The PDK used here is ASAP7 with modified .lib files: the timing, capacitance and power values were changed, while the .lef, .gds and wire RC files are unchanged. All results below are for the modified .lib, and differ from what the original PDK gives.

File: src/rtl/rps_round_referee.sv
// Player-side round controller for the rock-paper-scissors predictor.
// Synchronises PLAY, judges each round, strobes commit and keeps the score.
module rps_round_referee #(
   parameter int unsigned SETTLE     = 4,
   parameter int unsigned WIN_TARGET = 5
) (
   input  logic       clock,
   input  logic       reset,
   input  logic       play_n,
   input  logic [1:0] user,
   input  logic [1:0] ai_choice,
   output logic       commit,
   output logic [1:0] user_move,
   output logic [1:0] result,
   output logic [7:0] user_score,
   output logic [7:0] ai_score,
   output logic [7:0] rounds,
   output logic       busy,
   output logic       bad_move,
   output logic       game_over
);

   localparam logic [1:0] MV_ROCK     = 2'b00;
   localparam logic [1:0] MV_SCISSORS = 2'b01;
   localparam logic [1:0] MV_PAPER    = 2'b10;
   localparam logic [1:0] MV_BAD      = 2'b11;

   localparam logic [1:0] RES_NONE = 2'b00;
   localparam logic [1:0] RES_USER = 2'b01;
   localparam logic [1:0] RES_AI   = 2'b10;
   localparam logic [1:0] RES_TIE  = 2'b11;

   localparam logic [3:0] SETTLE_LAST = 4'(SETTLE - 1);
   localparam logic [8:0] TARGET      = 9'(WIN_TARGET);

   typedef enum logic [2:0] {
      S_IDLE,
      S_SAMPLE,
      S_JUDGE,
      S_COMMIT,
      S_RELEASE,
      S_OVER
   } state_t;

   state_t state, state_nx;

   function automatic logic [1:0] judge(
      input logic [1:0] u,
      input logic [1:0] a
   );
      logic [1:0] r;
      r = RES_AI;
      if (u == MV_BAD)
         r = RES_NONE;
      else if (u == a)
         r = RES_TIE;
      else if (a == MV_BAD)
         r = RES_USER;
      else if ((u == MV_ROCK     && a == MV_SCISSORS) ||
               (u == MV_SCISSORS && a == MV_PAPER)    ||
               (u == MV_PAPER    && a == MV_ROCK))
         r = RES_USER;
      return r;
   endfunction

   // Key path: capture flop plus two synchronisers, all idling high.
   logic       key_q;
   logic       sync_1;
   logic       sync_2;
   logic       sync_2_d;
   logic [2:0] fill;
   logic       armed;
   logic       press;

   always_ff @(posedge clock) begin
      if (reset) begin
         key_q    <= 1'b1;
         sync_1   <= 1'b1;
         sync_2   <= 1'b1;
         sync_2_d <= 1'b1;
         fill     <= '0;
         armed    <= 1'b0;
      end else begin
         key_q    <= play_n;
         sync_1   <= key_q;
         sync_2   <= sync_1;
         sync_2_d <= sync_2;
         fill     <= {fill[1:0], 1'b1};
         // Only a released key, seen after the reset values flushed, arms.
         if (fill[2] && sync_2)
            armed <= 1'b1;
      end
   end

   assign press = armed && !sync_2 && sync_2_d;

   logic [3:0] settle_cnt;
   logic [1:0] ai_move;
   logic [1:0] round_res;
   logic       user_hit;
   logic       ai_hit;
   logic       win_hit;

   assign round_res = judge(user_move, ai_move);
   assign user_hit  = ({1'b0, user_score} + 9'd1) == TARGET;
   assign ai_hit    = ({1'b0, ai_score} + 9'd1) == TARGET;
   assign win_hit   = (round_res == RES_USER && user_hit) ||
                      (round_res == RES_AI   && ai_hit);

   always_ff @(posedge clock) begin
      if (reset)
         state <= S_IDLE;
      else
         state <= state_nx;
   end

   always_comb begin
      state_nx = state;
      unique case (state)
         S_IDLE:
            if (press)
               state_nx = S_SAMPLE;
         S_SAMPLE:
            if (settle_cnt == SETTLE_LAST)
               state_nx = S_JUDGE;
         S_JUDGE:
            if (user == MV_BAD)
               state_nx = S_RELEASE;
            else
               state_nx = S_COMMIT;
         S_COMMIT:
            if (win_hit)
               state_nx = S_OVER;
            else
               state_nx = S_RELEASE;
         S_RELEASE:
            if (sync_2)
               state_nx = S_IDLE;
         S_OVER:
            state_nx = S_OVER;
         default:
            state_nx = S_IDLE;
      endcase
   end

   always_ff @(posedge clock) begin
      if (reset) begin
         settle_cnt <= '0;
         user_move  <= MV_ROCK;
         ai_move    <= MV_ROCK;
         result     <= RES_NONE;
         commit     <= 1'b0;
         bad_move   <= 1'b0;
         user_score <= '0;
         ai_score   <= '0;
         rounds     <= '0;
      end else begin
         commit   <= 1'b0;
         bad_move <= 1'b0;

         if (state == S_IDLE)
            settle_cnt <= '0;
         else if (state == S_SAMPLE)
            settle_cnt <= settle_cnt + 4'd1;

         if (state == S_JUDGE) begin
            user_move <= user;
            ai_move   <= ai_choice;
            result    <= judge(user, ai_choice);
            if (user == MV_BAD)
               bad_move <= 1'b1;
            else
               commit <= 1'b1;
         end

         if (state == S_COMMIT) begin
            if (rounds != 8'hFF)
               rounds <= rounds + 8'd1;
            if (round_res == RES_USER)
               user_score <= user_score + 8'd1;
            if (round_res == RES_AI)
               ai_score <= ai_score + 8'd1;
         end
      end
   end

   assign busy      = !(state == S_IDLE || state == S_OVER);
   assign game_over = (state == S_OVER);

endmodule

File: config.mk
export PLATFORM = asap7
export DESIGN_NAME = rps_round_referee
export DESIGN_NICKNAME = d
export VERILOG_FILES = /design/src/rtl/rps_round_referee.sv
export SDC_FILE = /design/constraint.sdc
export NUM_CORES = 1
export LEC_CHECK = 0
export BUFFER_PORTS_ARGS = -buffer_cell BUFx2_ASAP7_75t_R
export CAP_MARGIN = 20
export CORE_MARGIN = 1.2
export CORE_UTILIZATION = 25
export CORNER = TC
export DETAILED_ROUTE_END_ITERATION = 6
export GPL_TIMING_DRIVEN = 0
export PLACE_DENSITY = 0.48
export SETUP_SLACK_MARGIN = 30.0
export SLEW_MARGIN = 20
export SYNTH_ARGS = -nofsm -noshare
export SYNTH_HDL_FRONTEND = slang
export SYNTH_SLANG_ARGS = --single-unit
export TC_NLDM_LIB_FILES = /design/modified/asap7sc7p5t_AO_RVT_TT_nldm_211120.lib /design/modified/asap7sc7p5t_INVBUF_RVT_TT_nldm_220122.lib /design/modified/asap7sc7p5t_OA_RVT_TT_nldm_211120.lib /design/modified/asap7sc7p5t_SIMPLE_RVT_TT_nldm_211120.lib /design/modified/asap7sc7p5t_SEQ_RVT_TT_nldm_220123.lib
File: constraint.sdc
# times in ps, capacitances in fF
create_clock -name clock -period 240 [get_ports clock]
set_clock_uncertainty 5 [all_clocks]
set_input_delay 12 -clock clock [delete_from_list [all_inputs] [get_ports clock]]
set_output_delay 12 -clock clock [all_outputs]
set_load 2 [all_outputs]
File: asap7_excerpts/config.mk
# Excerpt of asap7/config.mk
# A value set with ?= is a default, which the design's own settings replace.
export DONT_USE_CELLS          = *x1p*_ASAP7* *xp*_ASAP7*
export DONT_USE_CELLS          += SDF* ICG*
export IO_PLACER_H             ?= M4
export IO_PLACER_V             ?= M5
export PLACE_DENSITY ?= 0.60
export MIN_ROUTING_LAYER       ?= M2
export MIN_CLK_ROUTING_LAYER   ?= M4
export MAX_ROUTING_LAYER       ?= M7
File: asap7_excerpts/tech.lef
# Excerpt of asap7/lef/asap7_tech_1x_201209.lef
LAYER M1
  TYPE ROUTING ;
  DIRECTION VERTICAL ;
  PITCH 0.036 ;
  WIDTH 0.018 ;
END M1
LAYER M2
  TYPE ROUTING ;
  DIRECTION HORIZONTAL ;
  WIDTH 0.018 ;
  PITCH 0.045 0.036 ;
END M2
LAYER M3
  TYPE ROUTING ;
  DIRECTION VERTICAL ;
  PITCH 0.036 ;
  WIDTH 0.018 ;
END M3
LAYER M4
  TYPE ROUTING ;
  DIRECTION HORIZONTAL ;
  PITCH 0.048 ;
  WIDTH 0.024 ;
END M4
LAYER M5
  TYPE ROUTING ;
  DIRECTION VERTICAL ;
  PITCH 0.048 ;
  WIDTH 0.024 ;
END M5
LAYER M6
  TYPE ROUTING ;
  DIRECTION HORIZONTAL ;
  PITCH 0.064 ;
  WIDTH 0.032 ;
END M6
LAYER M7
  TYPE ROUTING ;
  DIRECTION VERTICAL ;
  PITCH 0.064 ;
  WIDTH 0.032 ;
  TYPE ROUTING ;
  DIRECTION VERTICAL ;
END M7
# Excerpt of asap7/lef/asap7sc7p5t_28_R_1x_220121a.lef
SITE asap7sc7p5t
  CLASS CORE ;
  SIZE 0.054 BY 0.270 ;
END asap7sc7p5t
File: asap7_excerpts/setRC.tcl
# Excerpt of asap7/setRC.tcl
# kohm/um and fF/um, for estimates until the routed wires are extracted.
set_layer_rc -layer M2 -resistance 4.62311E-02 -capacitance 1.84542E-01
set_layer_rc -layer M3 -resistance 3.63251E-02 -capacitance 1.53955E-01
set_layer_rc -layer M4 -resistance 2.03083E-02 -capacitance 1.89434E-01
set_layer_rc -layer M5 -resistance 1.93005E-02 -capacitance 1.71593E-01
set_layer_rc -layer M6 -resistance 1.18619E-02 -capacitance 1.76146E-01
set_layer_rc -layer M7 -resistance 1.25311E-02 -capacitance 1.47030E-01
set_wire_rc -signal -resistance 3.23151E-02 -capacitance 1.73323E-01
set_wire_rc -clock -resistance 5.13971E-02 -capacitance 1.44549E-01
File: asap7_excerpts/modified/cells.lib
/* Modified .lib (not the original ASAP7 values) */
/* Excerpt of the modified library that the flow read. It holds, for a selection of cell families,
   the type with the most total area after synthesis of run 1. It also covers part of the worst
   setup path after synthesis of run 1. Delay tables are given for some arcs of that path, cut to
   the rows and columns near its slews and loads. Where several tables fit an arc's edges, the
   slowest sets its delay; tables that set no delay on this path are left out. Further tables are
   examples, with their first few index points only. All files have the units and conditions of the
   first. Other cells, attributes and tables are omitted. */
/* /design/modified/asap7sc7p5t_AO_RVT_TT_nldm_211120.lib (modified) */
library (asap7sc7p5t_AO_RVT_TT_nldm_211120) {
  delay_model : table_lookup;
  capacitive_load_unit (1,ff);
  leakage_power_unit : "1pW";
  time_unit : "1ps";
  voltage_unit : "1V";
  input_threshold_pct_fall : 50;
  input_threshold_pct_rise : 50;
  nom_voltage : 0.7;
  output_threshold_pct_fall : 50;
  output_threshold_pct_rise : 50;
  slew_lower_threshold_pct_fall : 10;
  slew_lower_threshold_pct_rise : 10;
  slew_upper_threshold_pct_fall : 90;
  slew_upper_threshold_pct_rise : 90;
  lu_table_template (delay_template_7x7_x1) {
    variable_1 : input_net_transition;
    variable_2 : total_output_net_capacitance;
  }
  cell (AO21x1_ASAP7_75t_R) {
    area : 0.08748;
    leakage_power () {
      value : 112.84;
    }
    pin (Y) {
      direction : output;
      function : "(A1 * A2) + (B)";
      timing () {
        related_pin : "A2";
        timing_sense : positive_unate;
        timing_type : combinational;
        cell_fall (delay_template_7x7_x1) {
          index_1 ("20, 40");
          index_2 ("0.72, 1.44");
          values ( \
            "16.8038, 18.9723", \
            "20.3588, 22.6204" \
          );
        }
      }
    }
    pin (A1) {
      direction : input;
      capacitance : 0.522663;
    }
    pin (A2) {
      direction : input;
      capacitance : 0.535819;
    }
    pin (B) {
      direction : input;
      capacitance : 0.536493;
    }
  }
}
/* /design/modified/asap7sc7p5t_INVBUF_RVT_TT_nldm_220122.lib (modified) */
library (asap7sc7p5t_INVBUF_RVT_TT_nldm_211120) {
  lu_table_template (delay_template_7x7_x1) {
    variable_1 : input_net_transition;
    variable_2 : total_output_net_capacitance;
  }
  power_lut_template (power_template_7x7_x1) {
    variable_1 : input_transition_time;
    variable_2 : total_output_net_capacitance;
  }
  cell (BUFx2_ASAP7_75t_R) {
    area : 0.0729;
    leakage_power () {
      value : 143.247;
    }
    pin (Y) {
      direction : output;
      function : "A";
    }
    pin (A) {
      direction : input;
      capacitance : 0.416738;
    }
  }
  cell (BUFx6f_ASAP7_75t_R) {
    area : 0.1458;
    pin (Y) {
      direction : output;
      function : "A";
      timing () {
        related_pin : "A";
        timing_sense : positive_unate;
        timing_type : combinational;
        cell_fall (delay_template_7x7_x1) {
          index_1 ("5, 10, 20");
          index_2 ("2.88, 5.76");
          values ( \
            "10.6234, 12.1299", \
            "11.8495, 13.3573", \
            "14.2445, 15.7309" \
          );
        }
      }
    }
    pin (A) {
      direction : input;
      capacitance : 0.938239;
    }
  }
  cell (INVx1_ASAP7_75t_R) {
    area : 0.04374;
    leakage_power () {
      value : 69.576;
    }
    pin (Y) {
      direction : output;
      function : "!A";
      internal_power () {
        related_pin : "A";
        rise_power (power_template_7x7_x1) {
          index_1 ("5, 10");
          index_2 ("0.72, 1.44, 2.88");
          values ( \
            "0.0875347, 0.089825, 0.0913723", \
            "0.0836906, 0.0858514, 0.086513" \
          );
        }
      }
    }
    pin (A) {
      direction : input;
      capacitance : 0.619928;
    }
  }
  cell (INVx5_ASAP7_75t_R) {
    area : 0.10206;
    pin (Y) {
      direction : output;
      function : "!A";
      timing () {
        related_pin : "A";
        timing_sense : negative_unate;
        timing_type : combinational;
        cell_fall (delay_template_7x7_x1) {
          index_1 ("5, 10, 20");
          index_2 ("2.88, 5.76, 11.52");
          values ( \
            "4.75083, 6.47016, 9.80382", \
            "6.0874, 7.96178, 11.2896", \
            "7.91918, 10.4762, 14.4255" \
          );
        }
      }
    }
    pin (A) {
      direction : input;
      capacitance : 2.90749;
    }
  }
}
/* /design/modified/asap7sc7p5t_OA_RVT_TT_nldm_211120.lib (modified) */
library (asap7sc7p5t_OA_RVT_TT_nldm_211120) {
  lu_table_template (delay_template_7x7_x1) {
    variable_1 : input_net_transition;
    variable_2 : total_output_net_capacitance;
  }
  cell (OA211x2_ASAP7_75t_R) {
    area : 0.11664;
    leakage_power () {
      value : 250.345;
    }
    pin (Y) {
      direction : output;
      function : "(A1 * B * C) + (A2 * B * C)";
      timing () {
        related_pin : "C";
        timing_sense : positive_unate;
        timing_type : combinational;
        when : "(A1 * A2 * B)";
        cell_fall (delay_template_7x7_x1) {
          index_1 ("5, 10");
          index_2 ("1.44, 2.88, 5.76");
          values ( \
            "41.8166, 46.3986, 53.6927", \
            "43.6721, 48.2808, 55.5581" \
          );
        }
      }
    }
    pin (A1) {
      direction : input;
      capacitance : 0.361188;
    }
    pin (A2) {
      direction : input;
      capacitance : 0.382512;
    }
    pin (B) {
      direction : input;
      capacitance : 0.291421;
    }
    pin (C) {
      direction : input;
      capacitance : 0.299296;
    }
  }
}
/* /design/modified/asap7sc7p5t_SIMPLE_RVT_TT_nldm_211120.lib (modified) */
library (asap7sc7p5t_SIMPLE_RVT_TT_nldm_211120) {
  lu_table_template (delay_template_7x7_x1) {
    variable_1 : input_net_transition;
    variable_2 : total_output_net_capacitance;
  }
  power_lut_template (power_template_7x7_x1) {
    variable_1 : input_transition_time;
    variable_2 : total_output_net_capacitance;
  }
  cell (AND3x1_ASAP7_75t_R) {
    area : 0.08748;
    leakage_power () {
      value : 144.087;
    }
    pin (Y) {
      direction : output;
      function : "(A * B * C)";
      timing () {
        related_pin : "A";
        timing_sense : positive_unate;
        timing_type : combinational;
        cell_rise (delay_template_7x7_x1) {
          index_1 ("5, 10");
          index_2 ("0.72, 1.44, 2.88");
          values ( \
            "16.8655, 19.7779, 24.7587", \
            "17.8632, 20.8121, 25.7357" \
          );
        }
      }
      internal_power () {
        related_pin : "C";
        rise_power (power_template_7x7_x1) {
          index_1 ("5, 10");
          index_2 ("0.72, 1.44");
          values ( \
            "0.0817273, 0.0852924", \
            "0.0790398, 0.0824415" \
          );
        }
      }
    }
    pin (A) {
      direction : input;
      capacitance : 0.619243;
    }
    pin (B) {
      direction : input;
      capacitance : 0.580666;
    }
    pin (C) {
      direction : input;
      capacitance : 0.579904;
    }
  }
  cell (NAND2x1_ASAP7_75t_R) {
    area : 0.08748;
    leakage_power () {
      value : 91.2355;
    }
    pin (Y) {
      direction : output;
      function : "(!A) + (!B)";
      timing () {
        related_pin : "A";
        timing_sense : negative_unate;
        timing_type : combinational;
        cell_rise (delay_template_7x7_x1) {
          index_1 ("5, 10, 20");
          index_2 ("0.72, 1.44, 2.88");
          values ( \
            "9.6507, 12.4074, 17.7842", \
            "11.246, 14.0932, 19.4521", \
            "14.6482, 17.4417, 22.8669" \
          );
        }
      }
    }
    pin (A) {
      direction : input;
      capacitance : 0.742637;
    }
    pin (B) {
      direction : input;
      capacitance : 0.742748;
    }
  }
  cell (NOR2x1_ASAP7_75t_R) {
    area : 0.08748;
    leakage_power () {
      value : 122.274;
    }
    pin (Y) {
      direction : output;
      function : "(!A * !B)";
      timing () {
        related_pin : "A";
        timing_sense : negative_unate;
        timing_type : combinational;
        cell_rise (delay_template_7x7_x1) {
          index_1 ("5, 10");
          index_2 ("0.72, 1.44");
          values ( \
            "9.4011, 12.243", \
            "10.9242, 13.7885" \
          );
        }
      }
    }
    pin (A) {
      direction : input;
      capacitance : 0.89121;
    }
    pin (B) {
      direction : input;
      capacitance : 0.90529;
    }
  }
  cell (OR3x1_ASAP7_75t_R) {
    area : 0.08748;
    leakage_power () {
      value : 148.18;
    }
    pin (Y) {
      direction : output;
      function : "(A) + (B) + (C)";
      timing () {
        related_pin : "A";
        timing_sense : positive_unate;
        timing_type : combinational;
        cell_rise (delay_template_7x7_x1) {
          index_1 ("5, 10, 20");
          index_2 ("0.72, 1.44");
          values ( \
            "11.442, 14.0739", \
            "12.8831, 15.51", \
            "15.3556, 17.9889" \
          );
        }
      }
    }
    pin (A) {
      direction : input;
      capacitance : 0.485037;
    }
    pin (B) {
      direction : input;
      capacitance : 0.453511;
    }
    pin (C) {
      direction : input;
      capacitance : 0.453745;
    }
  }
  cell (XNOR2x2_ASAP7_75t_R) {
    area : 0.16038;
    leakage_power () {
      value : 269.652;
    }
    pin (Y) {
      direction : output;
      function : "(A * B) + (!A * !B)";
      timing () {
        related_pin : "A";
        timing_sense : positive_unate;
        timing_type : combinational;
        when : "B";
        cell_rise (delay_template_7x7_x1) {
          index_1 ("5, 10, 20");
          index_2 ("1.44, 2.88");
          values ( \
            "14.7471, 17.2359", \
            "15.5247, 18.0131", \
            "17.0386, 19.5188" \
          );
        }
      }
    }
    pin (A) {
      direction : input;
      capacitance : 0.904569;
    }
    pin (B) {
      direction : input;
      capacitance : 0.874524;
    }
  }
}
/* /design/modified/asap7sc7p5t_SEQ_RVT_TT_nldm_220123.lib (modified) */
library (asap7sc7p5t_SEQ_RVT_TT_nldm_220123) {
  lu_table_template (delay_template_7x7) {
    variable_1 : input_net_transition;
    variable_2 : total_output_net_capacitance;
  }
  power_lut_template (passive_power_template_7x1) {
    variable_1 : input_transition_time;
  }
  cell (DFFHQNx1_ASAP7_75t_R) {
    area : 0.2916;
    leakage_power () {
      value : 298.658;
    }
    pin (QN) {
      direction : output;
      function : "IQN";
      timing () {
        related_pin : "CLK";
        timing_sense : non_unate;
        timing_type : rising_edge;
        cell_rise (delay_template_7x7) {
          index_1 ("5, 10");
          index_2 ("0.72, 1.44, 2.88");
          values ( \
            "46.8856, 51.7585, 59.6949", \
            "48.6113, 53.4897, 61.4278" \
          );
        }
      }
    }
    pin (CLK) {
      direction : input;
      capacitance : 0.370294;
      internal_power () {
        when : "(!D * !QN)";
        fall_power (passive_power_template_7x1) {
          index_1 ("5, 10");
          values ( \
            "0.476285, 0.473436" \
          );
        }
      }
    }
    pin (D) {
      direction : input;
      capacitance : 0.435881;
    }
    ff (IQN,IQNN) {
      clocked_on : "CLK";
      next_state : "!D";
    }
  }
}
The following results are with the modified .lib, not the original.
[Yosys cells after proc, flatten, opt, wreduce, memory -nomap -nowiden]
Cells that the tools add are included.
Cells by class
  add/sub/neg operators: 6
  equal/unequal tests: 28
  muxes and demuxes: 17
  bitwise logic cells: 1
  reductions and logical operators: 30
Operators with widths (count)
  adder 8 x 1 -> 8 bit (second input constant): 3
  adder 8 x 1 -> 9 bit (second input constant): 2
  == test 2 bit (second input constant): 9
  == test 9 x 3 -> 1 bit (second input constant): 2
  one-hot mux 3 bit (6 select lines): 1
  2-to-1 mux 2 bit: 8
  2-to-1 mux 3 bit: 4
  logical AND 1 bit: 11
  == test 2 x 1 -> 1 bit (second input constant): 5
  zero test 2 bit: 4
  != test 8 bit (second input constant): 1
  == test 3 x 2 -> 1 bit (second input constant): 2
  == test 3 bit (second input constant): 2
  logical OR 1 bit: 6
  != test 2 bit (second input constant): 3
  AND reduction 2 bit: 3
  adder 4 x 1 -> 4 bit (second input constant): 1
  == test 2 bit: 2
  == test 4 x 2 -> 1 bit (second input constant): 1
  2-to-1 mux 1 bit: 4
  OR reduction 2 bit: 2
  == test 3 x 1 -> 1 bit (second input constant): 1
  zero test 3 bit: 1
  AND reduction 3 bit: 1
  2 further kinds: 3
Word-level totals
  bits in registers: 47
  input port bits: 7
  output and inout bits: 32
  logic and storage cells: 99

[Logic depth before layout (Yosys ltp)]
Gate-level depths: netlist of run 1.
  depth in word-level cells: 13
  mapped depth: 7

[Least setup slack after synthesis of run 1]
Ideal clock, no wire load.
  path kind: register to register
  start point: register ai_move[0]
  end point: register user_score[1]
  library setup time: 4.4 ps
  arrival: 215.0 ps
  required time: 230.6 ps
  setup slack: 15.7 ps
  cell stages (with the launch flop): 8
  buffers on the path: 2
  period minus slack after synthesis: 224.3 ps
  path through: DFFHQNx1 BUFx12f INVx5 OA211x2 OA31x2 AO21x1 OA211x2 BUFx6f
Between the ends
  cells in the longest elaborated chain, start to end: 10
  elaborated cells on any way between the ends: 16
  those cells by class: eq/ne (5); mux (4); reduce/logical (7)
Ends and longest elaborated chain
  start: declaration: RTL line 98  | logic [1:0] ai_move;
  start signal: assignment: RTL line 168  | ai_move <= ai_choice;
  == test 2 x 1 -> 1 bit or == test 2 bit (tied branches): RTL line 59, 60
  logical AND 1 bit (on tied branches): RTL line 59, 60
  logical OR 1 bit: RTL line 59  | else if ((u == MV_ROCK && a == MV_SCISSORS) ||
  logical OR 1 bit: RTL line 60  | (u == MV_SCISSORS && a == MV_PAPER) ||
  2-to-1 mux 2 bit: RTL line 59
  2-to-1 mux 2 bit: RTL line 57  | else if (a == MV_BAD)
  2-to-1 mux 2 bit (*): RTL line 55  | else if (u == a)
  2-to-1 mux 2 bit (*): RTL line 53  | if (u == MV_BAD)
  == test 2 x 1 -> 1 bit (*): RTL line 179  | if (round_res == RES_USER)
  AND reduction 2 bit (no source line) (*)
  end signal: assignment: RTL line 180  | user_score <= user_score + 8'd1;
  end: declaration: RTL line 15  | output logic [7:0] user_score,
Every way passes the cells marked *; elsewhere a longest branch is shown, timed or not.
A chain may end at the register's enable or synchronous reset.

[Worst setup path in the final report of run 1]
Ends and elaborated chain as after synthesis.

[Cells and area after synthesis of run 1, for the excerpt's cell types]
Cells by type
  DFFHQNx1: count 47, area of all instances 13.705 µm²
  AND3x1: count 25, area of all instances 2.187 µm²
  INVx1: count 44, area of all instances 1.925 µm²
  OR3x1: count 22, area of all instances 1.925 µm²
  BUFx2: count 21, area of all instances 1.531 µm²
  OA211x2: count 12, area of all instances 1.400 µm²
  AO21x1: count 13, area of all instances 1.137 µm²
  NOR2x1: count 12, area of all instances 1.050 µm²
  NAND2x1: count 11, area of all instances 0.962 µm²
  XNOR2x2: count 6, area of all instances 0.962 µm²
  BUFx6f: count 2, area of all instances 0.292 µm²
  INVx5: count 1, area of all instances 0.102 µm²
  other types (22): count 79, area of all instances 9.010 µm²
  all cells: count 295, area of all instances 36.188 µm²

[Worst setup path after synthesis of run 1, arc by arc]
Ideal clock, no wire load.
Start of the path
  path kind: register to register
  clock arrival at the launching flip-flop: 0.0 ps
Arc by arc
  DFFHQNx1: pins CLK -> QN, transitions rise -> rise, slew at the input 0.0 ps, load 1.83 fF, arc delay 52.2 ps
  BUFx12f: pins A -> Y, transitions rise -> rise, slew at the input 28.1 ps, load 6.64 fF, arc delay 15.1 ps
  INVx5: pins A -> Y, transitions rise -> fall, slew at the input 7.1 ps, load 1.67 fF, arc delay 4.6 ps
  OA211x2: pins C -> Y, transitions fall -> fall, slew at the input 4.0 ps, load 1.11 fF, arc delay 40.4 ps
  OA31x2: pins A2 -> Y, transitions fall -> fall, slew at the input 16.3 ps, load 3.85 fF, arc delay 36.4 ps
  AO21x1: pins A2 -> Y, transitions fall -> fall, slew at the input 24.2 ps, load 0.29 fF, arc delay 16.2 ps
  OA211x2: pins B -> Y, transitions fall -> fall, slew at the input 5.3 ps, load 0.94 fF, arc delay 38.2 ps
  BUFx6f: pins A -> Y, transitions fall -> fall, slew at the input 15.7 ps, load 0.43 fF, arc delay 11.9 ps
End of the path
  arrival: 215.0 ps
  required time: 230.6 ps
  setup slack: 15.7 ps

The following results are with the modified .lib, not the original.
==> flow_summary_export.csv, run 1 <==
group,metric,value,unit
status,status,"completed",
layout,final_nets,382,
clock_tree,cts_buffers,5,
worst_hold_path,worstHoldPathType,"in -> reg",
clock_tree,cts_htree_levels,2,
grt,grt_pass1_wl,1189,um
synthesis,synth.yosys.seq_area_share,37.87,%
routing,dr_total_vias,2727,
synthesis,synthXorXnorAreaFrac,3.546,%
setup_path,cp.required,269,ps
synthesis,synth_commonest_cells,"DFFHQNx1, INVx1, AND3x1",
routing,firstDrtPassIters,4,
setup_path,cp_slowest_stage_delay,52,ps
synthesis,synthAdderAreaFrac,0,%
setup_path,arrival,246,ps
synthesis,syn-num-nets,302,
sta,post-route-period-util,90.38,%
sta,fmax,4610,MHz
synthesis,async_reset_ff_share,0,%
die,die_w,14.43,um
synthesis,synth.most_common_cell,"DFFHQNx1",
place,hpwl,540.1,um
synthesis,synth_area,36.19,um^2
layout,fillers,712,
die,ioPinCount,39,
die,design.die.area,208.3,um^2
synthesis,netlist_instances,295,
setup_path,crit_slowest_cell,"DFFHQNx1",
sta,setup_violations,0,
synthesis,ys.flop_type,"DFFHQNx1",
sta,hold_violations,0,
layout,area_growth,26.55,%
synthesis,ys_warn_count,1,
die,start_util,25.41,%
place,gp_congestion,0.5123,
synthesis,synth-compound-area-share,17.49,%
sta,worstMarginPinSlew,45.25,ps
synthesis,yosysUniqueCellTypes,34,
die,core-area,142.4,um^2
sta,layout_min_cycle_time,216.9,ps
grt,grt_overflow_total,0,
setup_path,start_kind,"register",
clock_tree,cts_buffer_depth,2,
grt,grt.total_usage,4.418,%
clock_tree,insertion_delay,37,ps
die,die_h,14.43,um
layout,antenna_cells,0,
setup_path,crit_fanout,3,
synthesis,yosysTopAreaCell,"DFFHQNx1",
synthesis,ys_top_cells_by_area,"DFFHQNx1, AND3x1, INVx1",
clock_tree,clock_sinks,47,
synthesis,netlist.area_leader.share,37.87,%
pwr,p_per_area,7127,nW/um^2
synthesis,ys_ff_latch,47,
sta,fin_setup_tns,0,ps
routing,first_iter_violations,73,
setup_path,crit_type,"reg -> reg",
setup_path,path_common_cell,"OA211x2",
routing,routedWlPerCell,1.616,um
synthesis,synth_comb_area_leader,"simple AND/OR/NAND/NOR gates",
setup_path,crit_buf_inv,3,
sta,final-max-slew-violation-count,0,
clock_tree,clk_pin_slew,16,ps
place,io_buffers,38,
flow_run,cap_violations,0,
sta,rsz0062_at_grt,"yes",
sta,slew_headroom,85.86,%
setup_path,critPathTopFamily,"compound AO/OA/AOI/OAI gates",
synthesis,avgSynthCellArea,0.1227,um^2
grt,grt_max_degree,14,
routing,viasPerCell,5.877,
routing,drc,0,
setup_path,worstPathCellList,"BUFx12 -> INVx5 -> OA211x2 -> OA31x2 -> AO21x1 -> OA211x2 -> BUFx6f",
pwr,p_leak,63.17,nW
synthesis,yosys.area_share.simple,28.32,%
pwr,power.total,0.3264,mW
die,rows,44,
routing,drtAntennaViolNets,0,
pwr,ir_drop,1738,uV
setup_path,cp-end-kind,"register",
clock_tree,cts_tree,"built",
routing,wl,750,um
grt,grt_pass1_vias,2485,
layout,drive_gt1_share,46.81,%
clock_tree,clockRootBuffer,"BUFx4",
-- through the flow --
| stage | util [%] | area, um^2 | cells | setup slack [ps] | hold WS [ps] |
|---|---|---|---|---|---|
| after floorplan | - | 36.20 | 295 | 18.48 | 5.731 |
| after global placement | 29.17 | 41.54 | 421 | 11.79 | 21.24 |
| after detailed placement | 29.17 | 41.54 | 421 | 12.14 | 21.59 |
| after CTS | 31.31 | 44.59 | 452 | 22.55 | 0.5489 |
| after global routing | 32.16 | 45.80 | 464 | 19.17 | 0.9868 |
| final | 32.16 | 45.80 | 464 | 23.09 | 1.617 |
-- registers in the layout, indices dropped and copies added (netlist names), 2 cells and up --
name / cells
ai_score: 8
rounds: 8
user_score: 8
settle_cnt: 4
fill: 3
state: 3
ai_move: 2
result: 2
user_move: 2
-- final timing paths --
check	depth (start not counted)	startpoint	slack (ps)	end
max	7	ai_move[0]	23	user_score[1]
min	4	user[1]	2	bad_move
max reg2reg	7	ai_move[0]	23	user_score[1]
min reg2reg	1	key_q	38	sync_1
-- report_power, final --
part,internal [mW],switching (mW),total (mW)
logic,0.00695,0.00853,0.0155
clock network,0.0534,0.0626,0.116
registers,0.194,0.000636,0.195
-- routing by layer --
layer / routed length, um / GRT usage (%) / part of all wire, %
M6: 0 / 0 / 0
M7: 0 / 0 / 0
M4: 43 / 1.578 / 5.7
M2: 324 / 9.864 / 43
M3: 363 / 8.744 / 48
M5: 19 / 1.275 / 2.5
-- layout make-up --
cell class,instances,area (um^2),share of cell area [%]
plain buffers,27,2.449,5.349
clock buffers,8,0.8165,1.783
inverters,48,2.333,5.094
multi-input cells,173,17.98,39.25
flip-flops and latches,47,13.71,29.93
well taps,88,2.566,5.603
repair buffers,73,5.949,12.99
-- worst register-to-register path, stage by stage (launching register included) --
cell and delay, ps:
DFFHQNx1 52, BUFx12 17, INVx5 5, OA211x2 39, OA31x2 32, AO21x1 16
OA211x2 38, BUFx6f 12
-- placed cells by master (no fill, tap or decap), types with 7 or more instances in the layout --
master    synthesis  routed
OR4x1            13      13
BUFx6f            2       7
AND3x1           25      25
BUFx2            21      65
BUFx3             1      27
INVx1            44      41
NAND2x1          11      11
AO21x1           13      13
AND2x2           11      11
DFFHQNx1         47      47
NOR2x1           12      12
OA211x2          12      12
OR3x1            22      21
OA21x2           13      13
-- logic make-up (layout without fill, tap and decap cells) --
| kind of cell | Yosys count | count (layout) |
|---|---|---|
| AND/OR/NAND/NOR | 111 | 111 |
| buffers and inverters | 75 | 156 |
| AO/OA/AOI/OAI | 54 | 54 |
| flip-flops | 47 | 47 |
| XOR/XNOR | 8 | 8 |
-- repair_timing --
action	in CTS	in global routing
hold buffers	8	0
gates resized for setup	8	4
endpoints found under the hold margin	6	0
endpoints found under the setup margin	11	11
cloned	0	0
setup buffers	15	12
pin swaps	8	7
Note: power is estimated with default switching activity, not from simulation.
==> inputs of run 2 (changes only) <==
Settings changed: ABC_AREA set to 1.
The following results are with the modified .lib, not the original.
==> flow_summary_export.csv, run 2 <==
group,metric,value,unit
pwr,p_per_area,7064,nW/um^2
setup_path,path_common_cell,"OA21x2",
worst_hold_path,worstHoldEndpoint,"ai_score[3]",
synthesis,synth.most_common_cell,"INVx1",
layout,fillers,744,
synthesis,ys_ff_latch,47,
grt,grt_max_degree,14,
grt,grt.total_usage,4.189,%
pwr,power.total,0.3277,mW
place,dp.cells,451,
synthesis,synth.yosys.seq_area_share,35.92,%
die,ioPinCount,39,
synthesis,netlist.area_leader.share,35.92,%
setup_path,worst-r2r-cell-count,7,
layout,utilization,31.01,%
sta,hold_violations,0,
layout,final_nets,399,
routing,routedWlPerCell,1.482,um
layout,multi_input_area,19.77,um^2
routing,viasPerCell,5.607,
routing,wl,716,um
routing,drtAntennaViolNets,0,
grt,grt_pass1_vias,2597,
layout,final_cell_mix,"BUFx2, INVx1, DFFHQNx1",
layout,area_growth,21.59,%
clock_tree,insertion_delay,36,ps
sta,setup_violations,0,
setup_path,ff2ff_setup_slack,35,ps
clock_tree,clockRootBuffer,"BUFx4",
setup_path,crit_buf_inv,3,
place,gp_congestion,0.5153,
synthesis,ys.flop_type,"DFFHQNx1",
flow_run,cap_violations,0,
grt,grt_overflow_total,0,
setup_path,crit_fanout,10,
routing,first_iter_violations,28,
die,die_h,14.75,um
synthesis,avgSynthCellArea,0.1178,um^2
layout,drive_gt1_share,35.37,%
setup_path,timing.rr.start,"state[1]",
place,io_buffers,37,
setup_path,crit_slowest_cell,"DFFHQNx1",
setup_path,cp-end-kind,"register",
pwr,ir_drop,1930,uV
die,die_w,14.75,um
sta,fin_setup_tns,0,ps
sta,final-max-slew-violation-count,0,
clock_tree,clk_pin_slew,16,ps
sta,rsz0062_at_grt,"yes",
synthesis,syn-num-nets,331,
clock_tree,cts_buffers,5,
sta,worstMarginPinSlew,51.46,ps
synthesis,netlist_instances,324,
setup_path,worstPathCellList,"INVx1 -> AND3x1 -> BUFx4f -> AND2x4 -> OA21x2 -> OA21x2 -> BUFx2",
routing,dr_total_vias,2708,
clock_tree,clock_sinks,47,
setup_path,crit_type,"reg -> reg",
setup_path,arrival,226,ps
die,design.die.area,217.7,um^2
place,hpwl,546.8,um
clock_tree,cts_buffer_depth,2,
layout,seqCellArea,13.71,um^2
grt,grt_pass1_wl,1165,um
worst_hold_path,min_from,"reset",
setup_path,regToRegEndpoint,"user_score[4]",
worst_hold_path,worstHoldPathType,"in -> reg",
setup_path,start_kind,"register",
routing,firstDrtPassIters,4,
synthesis,yosysTopAreaCell,"DFFHQNx1",
layout,antenna_cells,0,
setup_path,cp.required,261,ps
clock_tree,cts_htree_levels,2,
layout,largest_registers,"ai_score (8), rounds (8), user_score (8)",
sta,slew_headroom,83.92,%
die,core-area,149.6,um^2
synthesis,synth_area,38.16,um^2
pwr,p_leak,56.47,nW
synthesis,ys_top_cells_by_area,"DFFHQNx1, NAND2x1, AND3x1",
die,start_util,25.51,%
synthesis,async_reset_ff_share,0,%
worst_hold_path,min_path_cells,4,
synthesis,yosysUniqueCellTypes,30,
layout,final_common_cell,"BUFx2",
routing,drc,0,
clock_tree,cts_tree,"built",
sta,post-route-period-util,85.58,%
status,status,"completed",
synthesis,ys_warn_count,1,
setup_path,cp_slowest_stage_delay,54,ps
sta,fmax,4869,MHz
die,rows,45,
sta,layout_min_cycle_time,205.4,ps
synthesis,synth_commonest_cells,"INVx1, DFFHQNx1, NAND2x1",
setup_path,critPathTopFamily,"flip-flops",
layout,instances_no_fill,483,
-- run 2: report_power, final --
part / internal, mW / switching (mW)
clock: 0.0534 / 0.0618
sequential: 0.194 / 0.000646
combinational: 0.00746 / 0.0101
total: 0.255 / 0.0725
-- run 2: logic make-up (layout without fill, tap and decap cells) --
logic type / count (synthesis) / after routing / share of synthesized area [%]
DFF: 47 / 47 / 35.92
buffers and inverters: 82 / 151 / 12.27
AOI/OAI and AO/OA: 76 / 76 / 21.90
xor gates and xnor gates: 4 / 4 / 1.681
and+or+nand+nor: 115 / 115 / 28.24
-- run 2: repair_timing --
item	4_1_cts	5_1_grt
setup buffers	9	10
hold buffers	5	0
hold endpoints to repair	7	0
endpoints found under the setup margin	17	6
gates resized for setup	0	3
pin swaps	3	5
-- run 2: final cells by class --
type                            count  area share [%]
Buffer                             23           4.305
Clock buffer                        8           1.760
Sequential cell                    47           29.54
Timing Repair Buffer               61           10.18
Multi-Input combinational cell    195           42.61
Inverter                           59           5.940
Tap cell                           90           5.657
-- run 2: per-stage QoR --
stage          setup WS, ps  instance area [um^2]  hold slack [ps]
2_1_floorplan         26.89                 38.17            17.66
3_3_place_gp          15.89                 43.49            35.04
3_5_place_dp          14.96                 43.49            34.74
4_1_cts               26.23                 45.46            2.973
5_1_grt               26.41                 46.39            3.955
6_report              34.62                 46.39            3.221
-- run 2: how the worst max path moves through the flow --
stage              start            end  slack [ps]  cells after the start
2_1_floorplan  rounds[1]      rounds[0]          27                      9
3_3_place_gp    state[0]       state[2]          16                      6
3_5_place_dp   rounds[1]      rounds[0]          15                      9
4_1_cts         state[0]  user_score[4]          26                      7
5_1_grt        rounds[1]      rounds[0]          26                      9
6_report        state[1]  user_score[4]          35                      7
-- run 2: per-layer routing --
layer  global-route usage (%)  up-vias  routed length [um]
M1                          -     1162                   -
M2                      8.853     1434                 302
M3                      8.584       88                 346
M4                      1.661       24                  44
M5                      1.176        0                  23
M6                          0        0                   0
M7                          0        -                   0
-- run 2: worst register-to-register path: cells and delay by family (launching register included) --
family,cells,stage delay (ps)
flops,1,54
compound gates,2,47
buf+inv,3,46
simple gates,2,42
==> inputs of run 3 (changes only) <==
Settings changed: CORE_UTILIZATION 25 to 30, PLACE_DENSITY 0.48 to 0.54.
The following results are with the modified .lib, not the original.
==> flow_summary_export.csv, run 3 (synthesis results as in run 2) <==
group,metric,value,unit
setup_path,cp_slowest_stage_delay,60,ps
place,dp.cells,443,
sta,hold_violations,0,
layout,final_nets,402,
routing,drc,0,
setup_path,crit_fanout,3,
place,gp_congestion,0.5233,
clock_tree,clockRootBuffer,"BUFx4",
layout,drive_gt1_share,36.11,%
place,hpwl,525.7,um
clock_tree,insertion_delay,36,ps
grt,grt_overflow_total,0,
grt,grt.total_usage,4.756,%
die,ioPinCount,39,
die,rows,41,
sta,worstMarginPinSlew,51.94,ps
setup_path,cp.required,261,ps
sta,final-max-slew-violation-count,0,
sta,slew_headroom,83.77,%
pwr,p_leak,58.21,nW
setup_path,cp-end-kind,"register",
die,die_w,13.68,um
die,design.die.area,187.1,um^2
layout,postLayoutCellArea,46.93,um^2
setup_path,start_kind,"register",
sta,rsz0062_at_grt,"yes",
setup_path,arrival,226,ps
die,start_util,30.69,%
clock_tree,clk_pin_slew,15,ps
setup_path,crit_type,"reg -> reg",
routing,drtAntennaViolNets,0,
sta,fmax,4875,MHz
clock_tree,cts_tree,"built",
worst_hold_path,worstHoldPathType,"in -> reg",
routing,firstDrtPassIters,4,
flow_run,cap_violations,0,
routing,routedWlPerCell,1.473,um
place,io_buffers,37,
grt,grt_max_degree,15,
place,placed_cell_area,43.26,um^2
setup_path,crit_slowest_cell,"DFFHQNx1",
layout,final_cell_mix,"BUFx2, INVx1, DFFHQNx1",
sta,setup_violations,0,
layout,instances_no_fill,478,
clock_tree,cts_htree_levels,2,
routing,viasPerCell,5.697,
routing,dr_total_vias,2723,
status,status,"completed",
setup_path,worstPathCellList,"NOR2x2 -> NAND2x2 -> INVx2 -> AND3x1 -> NAND2x1 -> INVx1 -> AOI21x1 -> BUFx3 -> AOI21x1 -> INVx1 -> AOI21x1",
routing,first_iter_violations,42,
sta,layout_min_cycle_time,205.1,ps
pwr,ir_drop,4916,uV
layout,final_common_cell,"BUFx2",
setup_path,path_common_cell,"AOI21x1",
clock_tree,cts_buffer_depth,2,
sta,fin_setup_tns,0,ps
layout,antenna_cells,0,
grt,grt_pass1_wl,1140,um
pwr,p_per_area,7752,nW/um^2
sta,post-route-period-util,85.47,%
grt,grt_pass1_vias,2607,
die,core-area,124.3,um^2
layout,area_growth,23.00,%
pwr,power.total,0.3638,mW
clock_tree,cts_buffers,5,
die,die_h,13.68,um
clock_tree,clock_sinks,47,
layout,largest_registers,"ai_score (8), rounds (8), user_score (8)",
layout,utilization,37.75,%
routing,wl,704,um
run 3: changes by cell type in the layout (fill, tap and decap cells not counted):
cell     previous run  this run
BUFx4f              4         3
BUFx24              0         1
BUFx2              60        59
NAND2x2             3         4
BUFx6f              3         5
NAND2x1            36        35
BUFx3              20        22
run 3: final cells by class:
type / instances / area [um^2]
Fill cell: 641 / 77.41
Multi-Input combinational cell: 195 / 19.83
Sequential cell: 47 / 13.71
Timing Repair Buffer: 64 / 5.045
Inverter: 59 / 2.756
Tap cell: 82 / 2.391
Buffer: 23 / 2.027
Clock buffer: 8 / 1.181
run 3: critical path, delay by kind of cell, from the launching register on:
| family | cells | cell delay (ps) |
|---|---|---|
| AO/OA/AOI/OAI | 3 | 26 |
| buffers and inverters | 4 | 44 |
| AND/OR/NAND/NOR | 4 | 59 |
| flip-flops | 1 | 60 |
run 3: metrics by stage:
step           hold slack (ps)  setup slack, ps
2_1_floorplan            17.66            26.89
4_1_cts                  3.189            30.92
5_1_grt                  2.231            25.44
3_3_place_gp             34.68            16.13
6_report                 3.899            34.86
3_5_place_dp             35.15            14.14
run 3: final timing paths:
kind             start   endpoint  slack, ps  cells past startpoint
min reg2reg      key_q     sync_1         38                      1
max          rounds[1]  rounds[1]         35                     11
max reg2reg  rounds[1]  rounds[1]         35                     11
min              reset  rounds[1]          4                      5
run 3: timing repair:
item,4_1_cts,5_1_grt
gates resized for setup,2,3
endpoints found under the setup margin,17,6
pin swaps,2,5
hold buffers,5,0
setup buffers,9,13
endpoints found under the hold margin,7,0
run 3: per-layer routing:
metal,wire [um],GRT usage [%],vias to the layer above
M1,-,-,1168
M2,290,10.34,1442
M3,337,9.371,88
M4,52,2.036,25
M5,23,1.545,0
M6,0,0,0
M7,0,0,-
run 3: power breakdown:
group / switching, mW / internal, mW
clock network: 0.0629 / 0.0883
registers: 0.000646 / 0.194
logic: 0.0102 / 0.00746
total: 0.0738 / 0.290
